==> config.mk <==
export PLATFORM = asap7
export DESIGN_NAME = regfile_mp_flat
export DESIGN_NICKNAME = d
export VERILOG_FILES = /design/src/rtl/regfile_mp_if.sv /design/src/rtl/regfile_mp.sv /design/src/flat_wrapper.sv
export SDC_FILE = /design/constraint.sdc
export NUM_CORES = 2
export LEC_CHECK = 0
export BUFFER_PORTS_ARGS = -buffer_cell BUFx2_ASAP7_75t_R
export CAP_MARGIN = 20
export CORE_MARGIN = 1
export CORE_UTILIZATION = 50
export CORNER = TC
export CTS_BUF_LIST = BUFx4_ASAP7_75t_R BUFx8_ASAP7_75t_R
export DETAILED_ROUTE_END_ITERATION = 8
export GPL_ROUTABILITY_DRIVEN = 1
export HOLD_SLACK_MARGIN = 5.0
export PLACE_DENSITY_LB_ADDON = 0.12
export SLEW_MARGIN = 30
export SYNTH_ARGS = -nofsm -noshare
export SYNTH_HDL_FRONTEND = slang
export SYNTH_SLANG_ARGS = --single-unit
==> constraint.sdc <==
# times in ps, capacitances in fF
create_clock -name clk -period 315 [get_ports clk]
set_input_delay 15.75 -clock clk [delete_from_list [all_inputs] [get_ports clk]]
set_output_delay 15.75 -clock clk [all_outputs]
set_load 10 [all_outputs]
==> src/rtl/regfile_mp_if.sv <==
// Port bundle for regfile_mp: two write ports, two read ports, scoreboard controls.
// Parameters must match the DATA_W/ADDR_W of the attached regfile_mp.
interface regfile_mp_if #(
    parameter int unsigned DATA_W = 32,
    parameter int unsigned ADDR_W = 5
);
    logic              we0;
    logic [ADDR_W-1:0] waddr0;
    logic [DATA_W-1:0] wdata0;
    logic              we1;
    logic [ADDR_W-1:0] waddr1;
    logic [DATA_W-1:0] wdata1;
    logic [ADDR_W-1:0] raddr0;
    logic [DATA_W-1:0] rdata0;
    logic              rbusy0;
    logic [ADDR_W-1:0] raddr1;
    logic [DATA_W-1:0] rdata1;
    logic              rbusy1;
    logic              alloc_en;
    logic [ADDR_W-1:0] alloc_addr;
    logic              flush;
    logic              wconf;

    // Producer side: writeback / decode logic drives the register file.
    modport master (
        output we0, waddr0, wdata0,
        output we1, waddr1, wdata1,
        output raddr0, raddr1,
        output alloc_en, alloc_addr, flush,
        input  rdata0, rbusy0, rdata1, rbusy1, wconf
    );

    // Register file side.
    modport slave (
        input  we0, waddr0, wdata0,
        input  we1, waddr1, wdata1,
        input  raddr0, raddr1,
        input  alloc_en, alloc_addr, flush,
        output rdata0, rbusy0, rdata1, rbusy1, wconf
    );
endinterface

==> src/rtl/regfile_mp.sv <==
// Two-write / two-read integer register file with per-register pending scoreboard.
// Optional feature macro RF_BYPASS_EN: same-cycle write-to-read forwarding.
module regfile_mp #(
    parameter int unsigned       DATA_W   = 32,
    parameter int unsigned       NUM_REGS = 32,
    parameter int unsigned       ADDR_W   = 5,
    parameter int unsigned       GP_IDX   = 28,
    parameter logic [DATA_W-1:0] GP_INIT  = DATA_W'(32'h00001800),
    parameter int unsigned       SP_IDX   = 29,
    parameter logic [DATA_W-1:0] SP_INIT  = DATA_W'(32'h00002ffc)
) (
    input  logic         clk,
    input  logic         reset,
    regfile_mp_if.slave  rf
);

    logic [DATA_W-1:0]   r_regs [NUM_REGS];
    logic [NUM_REGS-1:0] r_pend;
    logic                r_wconf;

    logic [NUM_REGS-1:0] w_pend_nxt;
    logic                w_wr0;
    logic                w_wr1;
    logic [DATA_W-1:0]   w_rdata0;
    logic [DATA_W-1:0]   w_rdata1;
    logic                w_rbusy0;
    logic                w_rbusy1;

    // Writes to register 0 are dropped everywhere by qualifying the enables here.
    assign w_wr0 = rf.we0 && (rf.waddr0 != '0);
    assign w_wr1 = rf.we1 && (rf.waddr1 != '0);

    // Register array; port 1 (late return) wins a same-address collision.
    always_ff @(posedge clk or negedge reset) begin
        if (!reset) begin
            for (int unsigned i = 0; i < NUM_REGS; i++) begin
                if (i == GP_IDX) begin
                    r_regs[i] <= GP_INIT;
                end else if (i == SP_IDX) begin
                    r_regs[i] <= SP_INIT;
                end else begin
                    r_regs[i] <= '0;
                end
            end
        end else begin
            for (int unsigned i = 1; i < NUM_REGS; i++) begin
                if (w_wr1 && (rf.waddr1 == ADDR_W'(i))) begin
                    r_regs[i] <= rf.wdata1;
                end else if (w_wr0 && (rf.waddr0 == ADDR_W'(i))) begin
                    r_regs[i] <= rf.wdata0;
                end
            end
        end
    end

    // Scoreboard next state: flush beats everything, a new allocation beats a retiring write.
    always_comb begin
        w_pend_nxt = r_pend;
        if (rf.flush) begin
            w_pend_nxt = '0;
        end else begin
            if (w_wr0) begin
                w_pend_nxt[rf.waddr0] = 1'b0;
            end
            if (w_wr1) begin
                w_pend_nxt[rf.waddr1] = 1'b0;
            end
            if (rf.alloc_en && (rf.alloc_addr != '0)) begin
                w_pend_nxt[rf.alloc_addr] = 1'b1;
            end
        end
        w_pend_nxt[0] = 1'b0;
    end

    always_ff @(posedge clk or negedge reset) begin
        if (!reset) begin
            r_pend  <= '0;
            r_wconf <= 1'b0;
        end else begin
            r_pend  <= w_pend_nxt;
            r_wconf <= w_wr0 && w_wr1 && (rf.waddr0 == rf.waddr1);
        end
    end

    // Read port A.
    always_comb begin
        w_rdata0 = (rf.raddr0 == '0) ? '0 : r_regs[rf.raddr0];
        w_rbusy0 = r_pend[rf.raddr0];
`ifdef RF_BYPASS_EN
        if (rf.raddr0 != '0) begin
            if (w_wr1 && (rf.waddr1 == rf.raddr0)) begin
                w_rdata0 = rf.wdata1;
                w_rbusy0 = 1'b0;
            end else if (w_wr0 && (rf.waddr0 == rf.raddr0)) begin
                w_rdata0 = rf.wdata0;
                w_rbusy0 = 1'b0;
            end
        end
`endif
    end

    // Read port B.
    always_comb begin
        w_rdata1 = (rf.raddr1 == '0) ? '0 : r_regs[rf.raddr1];
        w_rbusy1 = r_pend[rf.raddr1];
`ifdef RF_BYPASS_EN
        if (rf.raddr1 != '0) begin
            if (w_wr1 && (rf.waddr1 == rf.raddr1)) begin
                w_rdata1 = rf.wdata1;
                w_rbusy1 = 1'b0;
            end else if (w_wr0 && (rf.waddr0 == rf.raddr1)) begin
                w_rdata1 = rf.wdata0;
                w_rbusy1 = 1'b0;
            end
        end
`endif
    end

    assign rf.rdata0 = w_rdata0;
    assign rf.rbusy0 = w_rbusy0;
    assign rf.rdata1 = w_rdata1;
    assign rf.rbusy1 = w_rbusy1;
    assign rf.wconf  = r_wconf;

endmodule
==> src/flat_wrapper.sv <==
// flat-port wrapper written by rule: the top's interface ports become plain ports
module regfile_mp_flat 
#(
    parameter int unsigned       DATA_W   = 32,
    parameter int unsigned       NUM_REGS = 32,
    parameter int unsigned       ADDR_W   = 5,
    parameter int unsigned       GP_IDX   = 28,
    parameter logic [DATA_W-1:0] GP_INIT  = DATA_W'(32'h00001800),
    parameter int unsigned       SP_IDX   = 29,
    parameter logic [DATA_W-1:0] SP_INIT  = DATA_W'(32'h00002ffc)
)
  (clk, reset, rf_we0, rf_waddr0, rf_wdata0, rf_we1, rf_waddr1, rf_wdata1, rf_raddr0, rf_raddr1, rf_alloc_en, rf_alloc_addr, rf_flush, rf_rdata0, rf_rbusy0, rf_rdata1, rf_rbusy1, rf_wconf);
  regfile_mp_if #(.DATA_W(DATA_W), .ADDR_W(ADDR_W)) rf_i ();
  input  logic clk;
  input  logic reset;
  input wire logic [$bits(rf_i.we0)-1:0] rf_we0;
  input wire logic [$bits(rf_i.waddr0)-1:0] rf_waddr0;
  input wire logic [$bits(rf_i.wdata0)-1:0] rf_wdata0;
  input wire logic [$bits(rf_i.we1)-1:0] rf_we1;
  input wire logic [$bits(rf_i.waddr1)-1:0] rf_waddr1;
  input wire logic [$bits(rf_i.wdata1)-1:0] rf_wdata1;
  input wire logic [$bits(rf_i.raddr0)-1:0] rf_raddr0;
  input wire logic [$bits(rf_i.raddr1)-1:0] rf_raddr1;
  input wire logic [$bits(rf_i.alloc_en)-1:0] rf_alloc_en;
  input wire logic [$bits(rf_i.alloc_addr)-1:0] rf_alloc_addr;
  input wire logic [$bits(rf_i.flush)-1:0] rf_flush;
  output wire logic [$bits(rf_i.rdata0)-1:0] rf_rdata0;
  output wire logic [$bits(rf_i.rbusy0)-1:0] rf_rbusy0;
  output wire logic [$bits(rf_i.rdata1)-1:0] rf_rdata1;
  output wire logic [$bits(rf_i.rbusy1)-1:0] rf_rbusy1;
  output wire logic [$bits(rf_i.wconf)-1:0] rf_wconf;
  assign rf_i.we0 = rf_we0;
  assign rf_i.waddr0 = rf_waddr0;
  assign rf_i.wdata0 = rf_wdata0;
  assign rf_i.we1 = rf_we1;
  assign rf_i.waddr1 = rf_waddr1;
  assign rf_i.wdata1 = rf_wdata1;
  assign rf_i.raddr0 = rf_raddr0;
  assign rf_i.raddr1 = rf_raddr1;
  assign rf_i.alloc_en = rf_alloc_en;
  assign rf_i.alloc_addr = rf_alloc_addr;
  assign rf_i.flush = rf_flush;
  assign rf_rdata0 = rf_i.rdata0;
  assign rf_rbusy0 = rf_i.rbusy0;
  assign rf_rdata1 = rf_i.rdata1;
  assign rf_rbusy1 = rf_i.rbusy1;
  assign rf_wconf = rf_i.wconf;
  regfile_mp #(.DATA_W(DATA_W), .NUM_REGS(NUM_REGS), .ADDR_W(ADDR_W), .GP_IDX(GP_IDX), .GP_INIT(GP_INIT), .SP_IDX(SP_IDX), .SP_INIT(SP_INIT)) u_core (.clk(clk), .reset(reset), .rf(rf_i));
endmodule
==> report_table.html <==
<table>
<tr><th>Metric</th><th>Value</th></tr>
<tr><th colspan="2">Run status</th></tr>
<tr><td>Result of the run</td><td>finished with violations</td></tr>
<tr><td>Failing checks</td><td>setup timing</td></tr>
<tr><th colspan="2">Routing</th></tr>
<tr><td>WL final</td><td>between 40000 and 50000 µm</td></tr>
<tr><td>First drt pass iteration count</td><td>5</td></tr>
<tr><td>Via total after detailed routing</td><td>106099</td></tr>
<tr><td>Number of routed nets with antenna violations</td><td>0</td></tr>
<tr><td>Mean number of vias per cell</td><td>9.63</td></tr>
<tr><td>Avg WL per Cell</td><td>between 4 and 5 µm</td></tr>
<tr><td>Drt drc</td><td>0</td></tr>
<tr><td>First DRT Iteration DRCs</td><td>approximately 3700</td></tr>
<tr><th colspan="2">Logic synthesis</th></tr>
<tr><td>Prevailing post-synth register cell</td><td>DFFASRHQNx1_ASAP7_75t_R</td></tr>
<tr><td>Distinct cell type count of the synthesized netlist</td><td>42</td></tr>
<tr><td>Sequential cell area fraction in the yosys report</td><td>33.4%</td></tr>
<tr><td>Share of flip-flops with an asynchronous set or reset after synthesis</td><td>100%</td></tr>
<tr><td>Total of warnings raised by yosys</td><td>1</td></tr>
<tr><td>Number of register bits inferred by synthesis</td><td>about 1000</td></tr>
<tr><td>Number of cells produced by synthesis</td><td>slightly above 9000</td></tr>
<tr><td>Area of the mapped netlist</td><td>roughly 1200 µm²</td></tr>
<tr><td>Average size of a mapped cell</td><td>0.127 µm²</td></tr>
<tr><th colspan="2">Cells and area</th></tr>
<tr><td>Most frequent standard cell in the layout excluding fill and tap cells</td><td>AO21x1_ASAP7_75t_R</td></tr>
<tr><td>Diode insertion count for antenna repair</td><td>0</td></tr>
<tr><td>Final core utilization</td><td>a little under three fifths</td></tr>
<tr><td>Area added between synthesis and finish</td><td>11.7%</td></tr>
<tr><td>Most used cells in the layout excluding fill and tap cells</td><td>AO21x1_ASAP7_75t_R (1206), NAND2x1_ASAP7_75t_R (1042), DFFASRHQNx1_ASAP7_75t_R (1024), TIEHIx1_ASAP7_75t_R (1024), NOR2x1_ASAP7_75t_R (913)</td></tr>
<tr><td>Fill count</td><td>~12000</td></tr>
<tr><td>Area of all placed cells without fillers</td><td>1300 µm²</td></tr>
<tr><td>Fraction of final layout cells with drive strength greater than 1</td><td>36.3%</td></tr>
<tr><td>Area of the multi-input gates</td><td>roughly 660 µm²</td></tr>
<tr><td>Nets@finish</td><td>approximately 11000</td></tr>
<tr><td>Area occupied by registers</td><td>roughly 390 µm²</td></tr>
<tr><th colspan="2">STA</th></tr>
<tr><td>Top achievable clock speed</td><td>roughly 2500 MHz</td></tr>
<tr><td>Worst Skew</td><td>0 ps</td></tr>
<tr><td>Slew of the pin with the lowest slew margin</td><td>between 200 and 250 ps</td></tr>
<tr><td>Setup repair after global routing missed its margin</td><td>true</td></tr>
<tr><td>Final worst-path cycle share</td><td>129%</td></tr>
<tr><td>Final number of setup-violating endpoints</td><td>approximately 70</td></tr>
<tr><td>Final number of max-transition violations</td><td>0</td></tr>
<tr><td>Final total negative setup slack</td><td>-4222 ps</td></tr>
<tr><td>Worst-case setup margin in the final layout</td><td>-89.9 ps</td></tr>
<tr><td>Final period demand of the worst path</td><td>roughly 400 ps</td></tr>
<tr><td>Final count of hold timing violations</td><td>0</td></tr>
<tr><td>Worst slew margin</td><td>a little under a third</td></tr>
<tr><th colspan="2">Placement</th></tr>
<tr><td>Port buffer count</td><td>161</td></tr>
<tr><td>Placer Congestion</td><td>between 0.6 and 0.7</td></tr>
<tr><td>DP HPWL</td><td>approximately 30000 µm</td></tr>
<tr><td>Post-DP Area</td><td>~1200 µm²</td></tr>
<tr><th colspan="2">Die</th></tr>
<tr><td>Total I/O pin count</td><td>162</td></tr>
<tr><td>DIE WIDTH</td><td>around 50 µm</td></tr>
<tr><td>Die Outline Area</td><td>2520 µm²</td></tr>
<tr><td>Chip height</td><td>50.2 µm</td></tr>
<tr><td>Placement row count</td><td>178</td></tr>
<tr><td>Effective utilization at floorplan</td><td>approximately half</td></tr>
<tr><td>Core Footprint</td><td>approximately 2300 µm²</td></tr>
<tr><th colspan="2">Global route</th></tr>
<tr><td>Maximum number of pins on one net before global-route repair</td><td>86</td></tr>
<tr><td>Via count of the first global-routing pass</td><td>approximately 86000</td></tr>
<tr><td>Total congestion overflow after global routing</td><td>0</td></tr>
<tr><td>Total routing usage reported by global routing</td><td>around a fifth</td></tr>
<tr><td>First-pass GRT wire length</td><td>~63000 µm</td></tr>
<tr><th colspan="2">Clocking</th></tr>
<tr><td>Maximum clock insertion buffer count</td><td>3</td></tr>
<tr><td>CTS root buf</td><td>BUFx8_ASAP7_75t_R</td></tr>
<tr><td>Total number of H-tree levels</td><td>4</td></tr>
<tr><td>Clock-pin slew on the worst setup and hold paths</td><td>around 16 ps</td></tr>
<tr><td>Number of buffers inserted during clock tree synthesis</td><td>138</td></tr>
<tr><td>CTS tree</td><td>done</td></tr>
<tr><td>Clk sink count</td><td>approximately 1000</td></tr>
<tr><td>Clk Latency, worst-skew pair</td><td>114 ps</td></tr>
<tr><th colspan="2">Worst setup path</th></tr>
<tr><td>Capturing element type of the critical path</td><td>primary output</td></tr>
<tr><td>Cell Chain, Critical Path</td><td>AND2x2 &gt; AO21x1 &gt; OA221x2 &gt; AOI221x1 &gt; AO31x2 &gt; BUFx6f</td></tr>
<tr><td>Highest-delay cell along the critical path</td><td>DFFASRHQNx1_ASAP7_75t_R</td></tr>
<tr><td>Register-to-Register Path Depth</td><td>5</td></tr>
<tr><td>CP max FO</td><td>3</td></tr>
<tr><td>Category of the critical setup timing path</td><td>reg2out</td></tr>
<tr><td>Worst endpoint required time</td><td>around 300 ps</td></tr>
<tr><td>Crit start category</td><td>flip-flop</td></tr>
<tr><td>Arrival time at the worst endpoint</td><td>a little under 400 ps</td></tr>
<tr><td>Highest cell delay on the worst timing path</td><td>between 60 and 70 ps</td></tr>
<tr><th colspan="2">Worst hold path</th></tr>
<tr><td>Worst Hold Class</td><td>in2reg</td></tr>
<tr><td>Number of instances on the worst hold path</td><td>6</td></tr>
<tr><th colspan="2">Power</th></tr>
<tr><td>Leakage power figure</td><td>approximately 0.97 µW</td></tr>
<tr><td>Power, Total</td><td>~16000 µW</td></tr>
<tr><td>Total power per unit cell area</td><td>12000 nW/µm²</td></tr>
<tr><td>Worst voltage drop across the vdd grid</td><td>6.34 mV</td></tr>
<tr><th colspan="2">Run</th></tr>
<tr><td>Max cap viols</td><td>0</td></tr>
</table>
==> per-stage QoR <==
| step | hold slack (ps) | std cells | setup WS (ps) |
|---|---|---|---|
| after floorplan | -10.9 | 10150 | 58.1 |
| after global placement | 23.4 | 10313 | -24.0 |
| after detailed placement | 22.9 | 10313 | -22.8 |
| after CTS | 5.18 | 10970 | -97.3 |
| after global routing | 9.23 | 11014 | -102 |
| final | 17.2 | 11014 | -89.9 |
==> kinds of logic after synthesis <==
logic type             count (synthesis)  synth area share [%]
buffers and inverters               1623                  9.55
other                                  1               0.00376
AND/OR/NAND/NOR                     2923                  22.3
XOR/XNOR                               4                0.0552
AO/OA/AOI/OAI                       3552                  34.7
flip-flops                          1024                  33.4
==> cell usage after synthesis (132+ instances only) <==
library cell,n,area [µm²]
AO21x1_ASAP7_75t_R,1212,106
NAND2x1_ASAP7_75t_R,1042,91.2
DFFASRHQNx1_ASAP7_75t_R,1024,388
NOR2x1_ASAP7_75t_R,913,79.9
OA211x2_ASAP7_75t_R,847,98.8
BUFx2_ASAP7_75t_R,835,60.9
OA21x2_ASAP7_75t_R,680,69.4
AND2x2_ASAP7_75t_R,636,55.6
INVx1_ASAP7_75t_R,545,23.8
AO221x1_ASAP7_75t_R,387,56.4
BUFx3_ASAP7_75t_R,150,13.1
AND3x1_ASAP7_75t_R,147,12.9
OR4x1_ASAP7_75t_R,132,13.5
==> worst max-delay path: cells and delay by family, from the launching register on <==
| kind | cells | cell delay [ps] |
|---|---|---|
| AOI/OAI and AO/OA | 4 | 143 |
| DFF | 1 | 68 |
| and+or+nand+nor | 1 | 29 |
| buffers and inverters | 1 | 28 |
==> power breakdown <==
group          internal (µW)  switching (µW)  leakage, µW
clock                   2090            1600       0.0483
sequential              4950            1110        0.186
combinational           3160            2690        0.736
==> flip-flops by register name, indices dropped and copies added, names as in the netlist <==
register / cells
u_core.r_regs: 992
u_core.rf.wconf: 1
u_core.r_pend: 31
==> final timing paths <==
path                                                start                              to  slack [ps]
setup / recovery           u_core.r_regs[707]$_DFFE_PN0P_                    rf_rdata0[3]         -90
min in group asynchronous                           reset  u_core.r_regs[108]$_DFFE_PN1P_          42
setup reg to reg           u_core.r_regs[798]$_DFFE_PN0P_  u_core.r_regs[798]$_DFFE_PN0P_         124
max in group asynchronous                           reset   u_core.r_regs[91]$_DFFE_PN0P_         101
hold / removal                               rf_wdata0[6]  u_core.r_regs[166]$_DFFE_PN0P_          17
hold reg to reg            u_core.r_regs[183]$_DFFE_PN0P_  u_core.r_regs[183]$_DFFE_PN0P_          70
==> area by class of cell <==
cell class              instances  share of cell area (%)
repair buffers               1242                    9.85
clock inverters                39                   0.199
clock buffers                 206                    2.61
tie cells                    1024                    3.45
flip-flops and latches       1024                    29.9
multi-input cells            6479                    51.1
inverters                     554                    1.89
well taps                     446                    1.00
==> metal layers <==
layer  vias to the layer above  track usage [%]  part of all wire [%]  wire (µm)
M3                       12289             43.1                    48      22400
M5                          62             6.73                   5.2       2430
M2                       58735             45.0                    28      13000
M7                           -            0.163                  0.10         47
M1                       33552                -                     -          -
M4                        1444             9.46                    19       8960
M6                          17            0.232                  0.23        107
==> repair_timing <==
| item | CTS | global route |
|---|---|---|
| gates resized for setup | 198 | 0 |
| hold buffers | 337 | 0 |
| pin swaps | 177 | 82 |
| setup buffers | 75 | 43 |
| endpoints found under the hold margin | 2031 | 0 |
| setup endpoints to repair | 66 | 66 |
(Power assumes the default switching activity.)
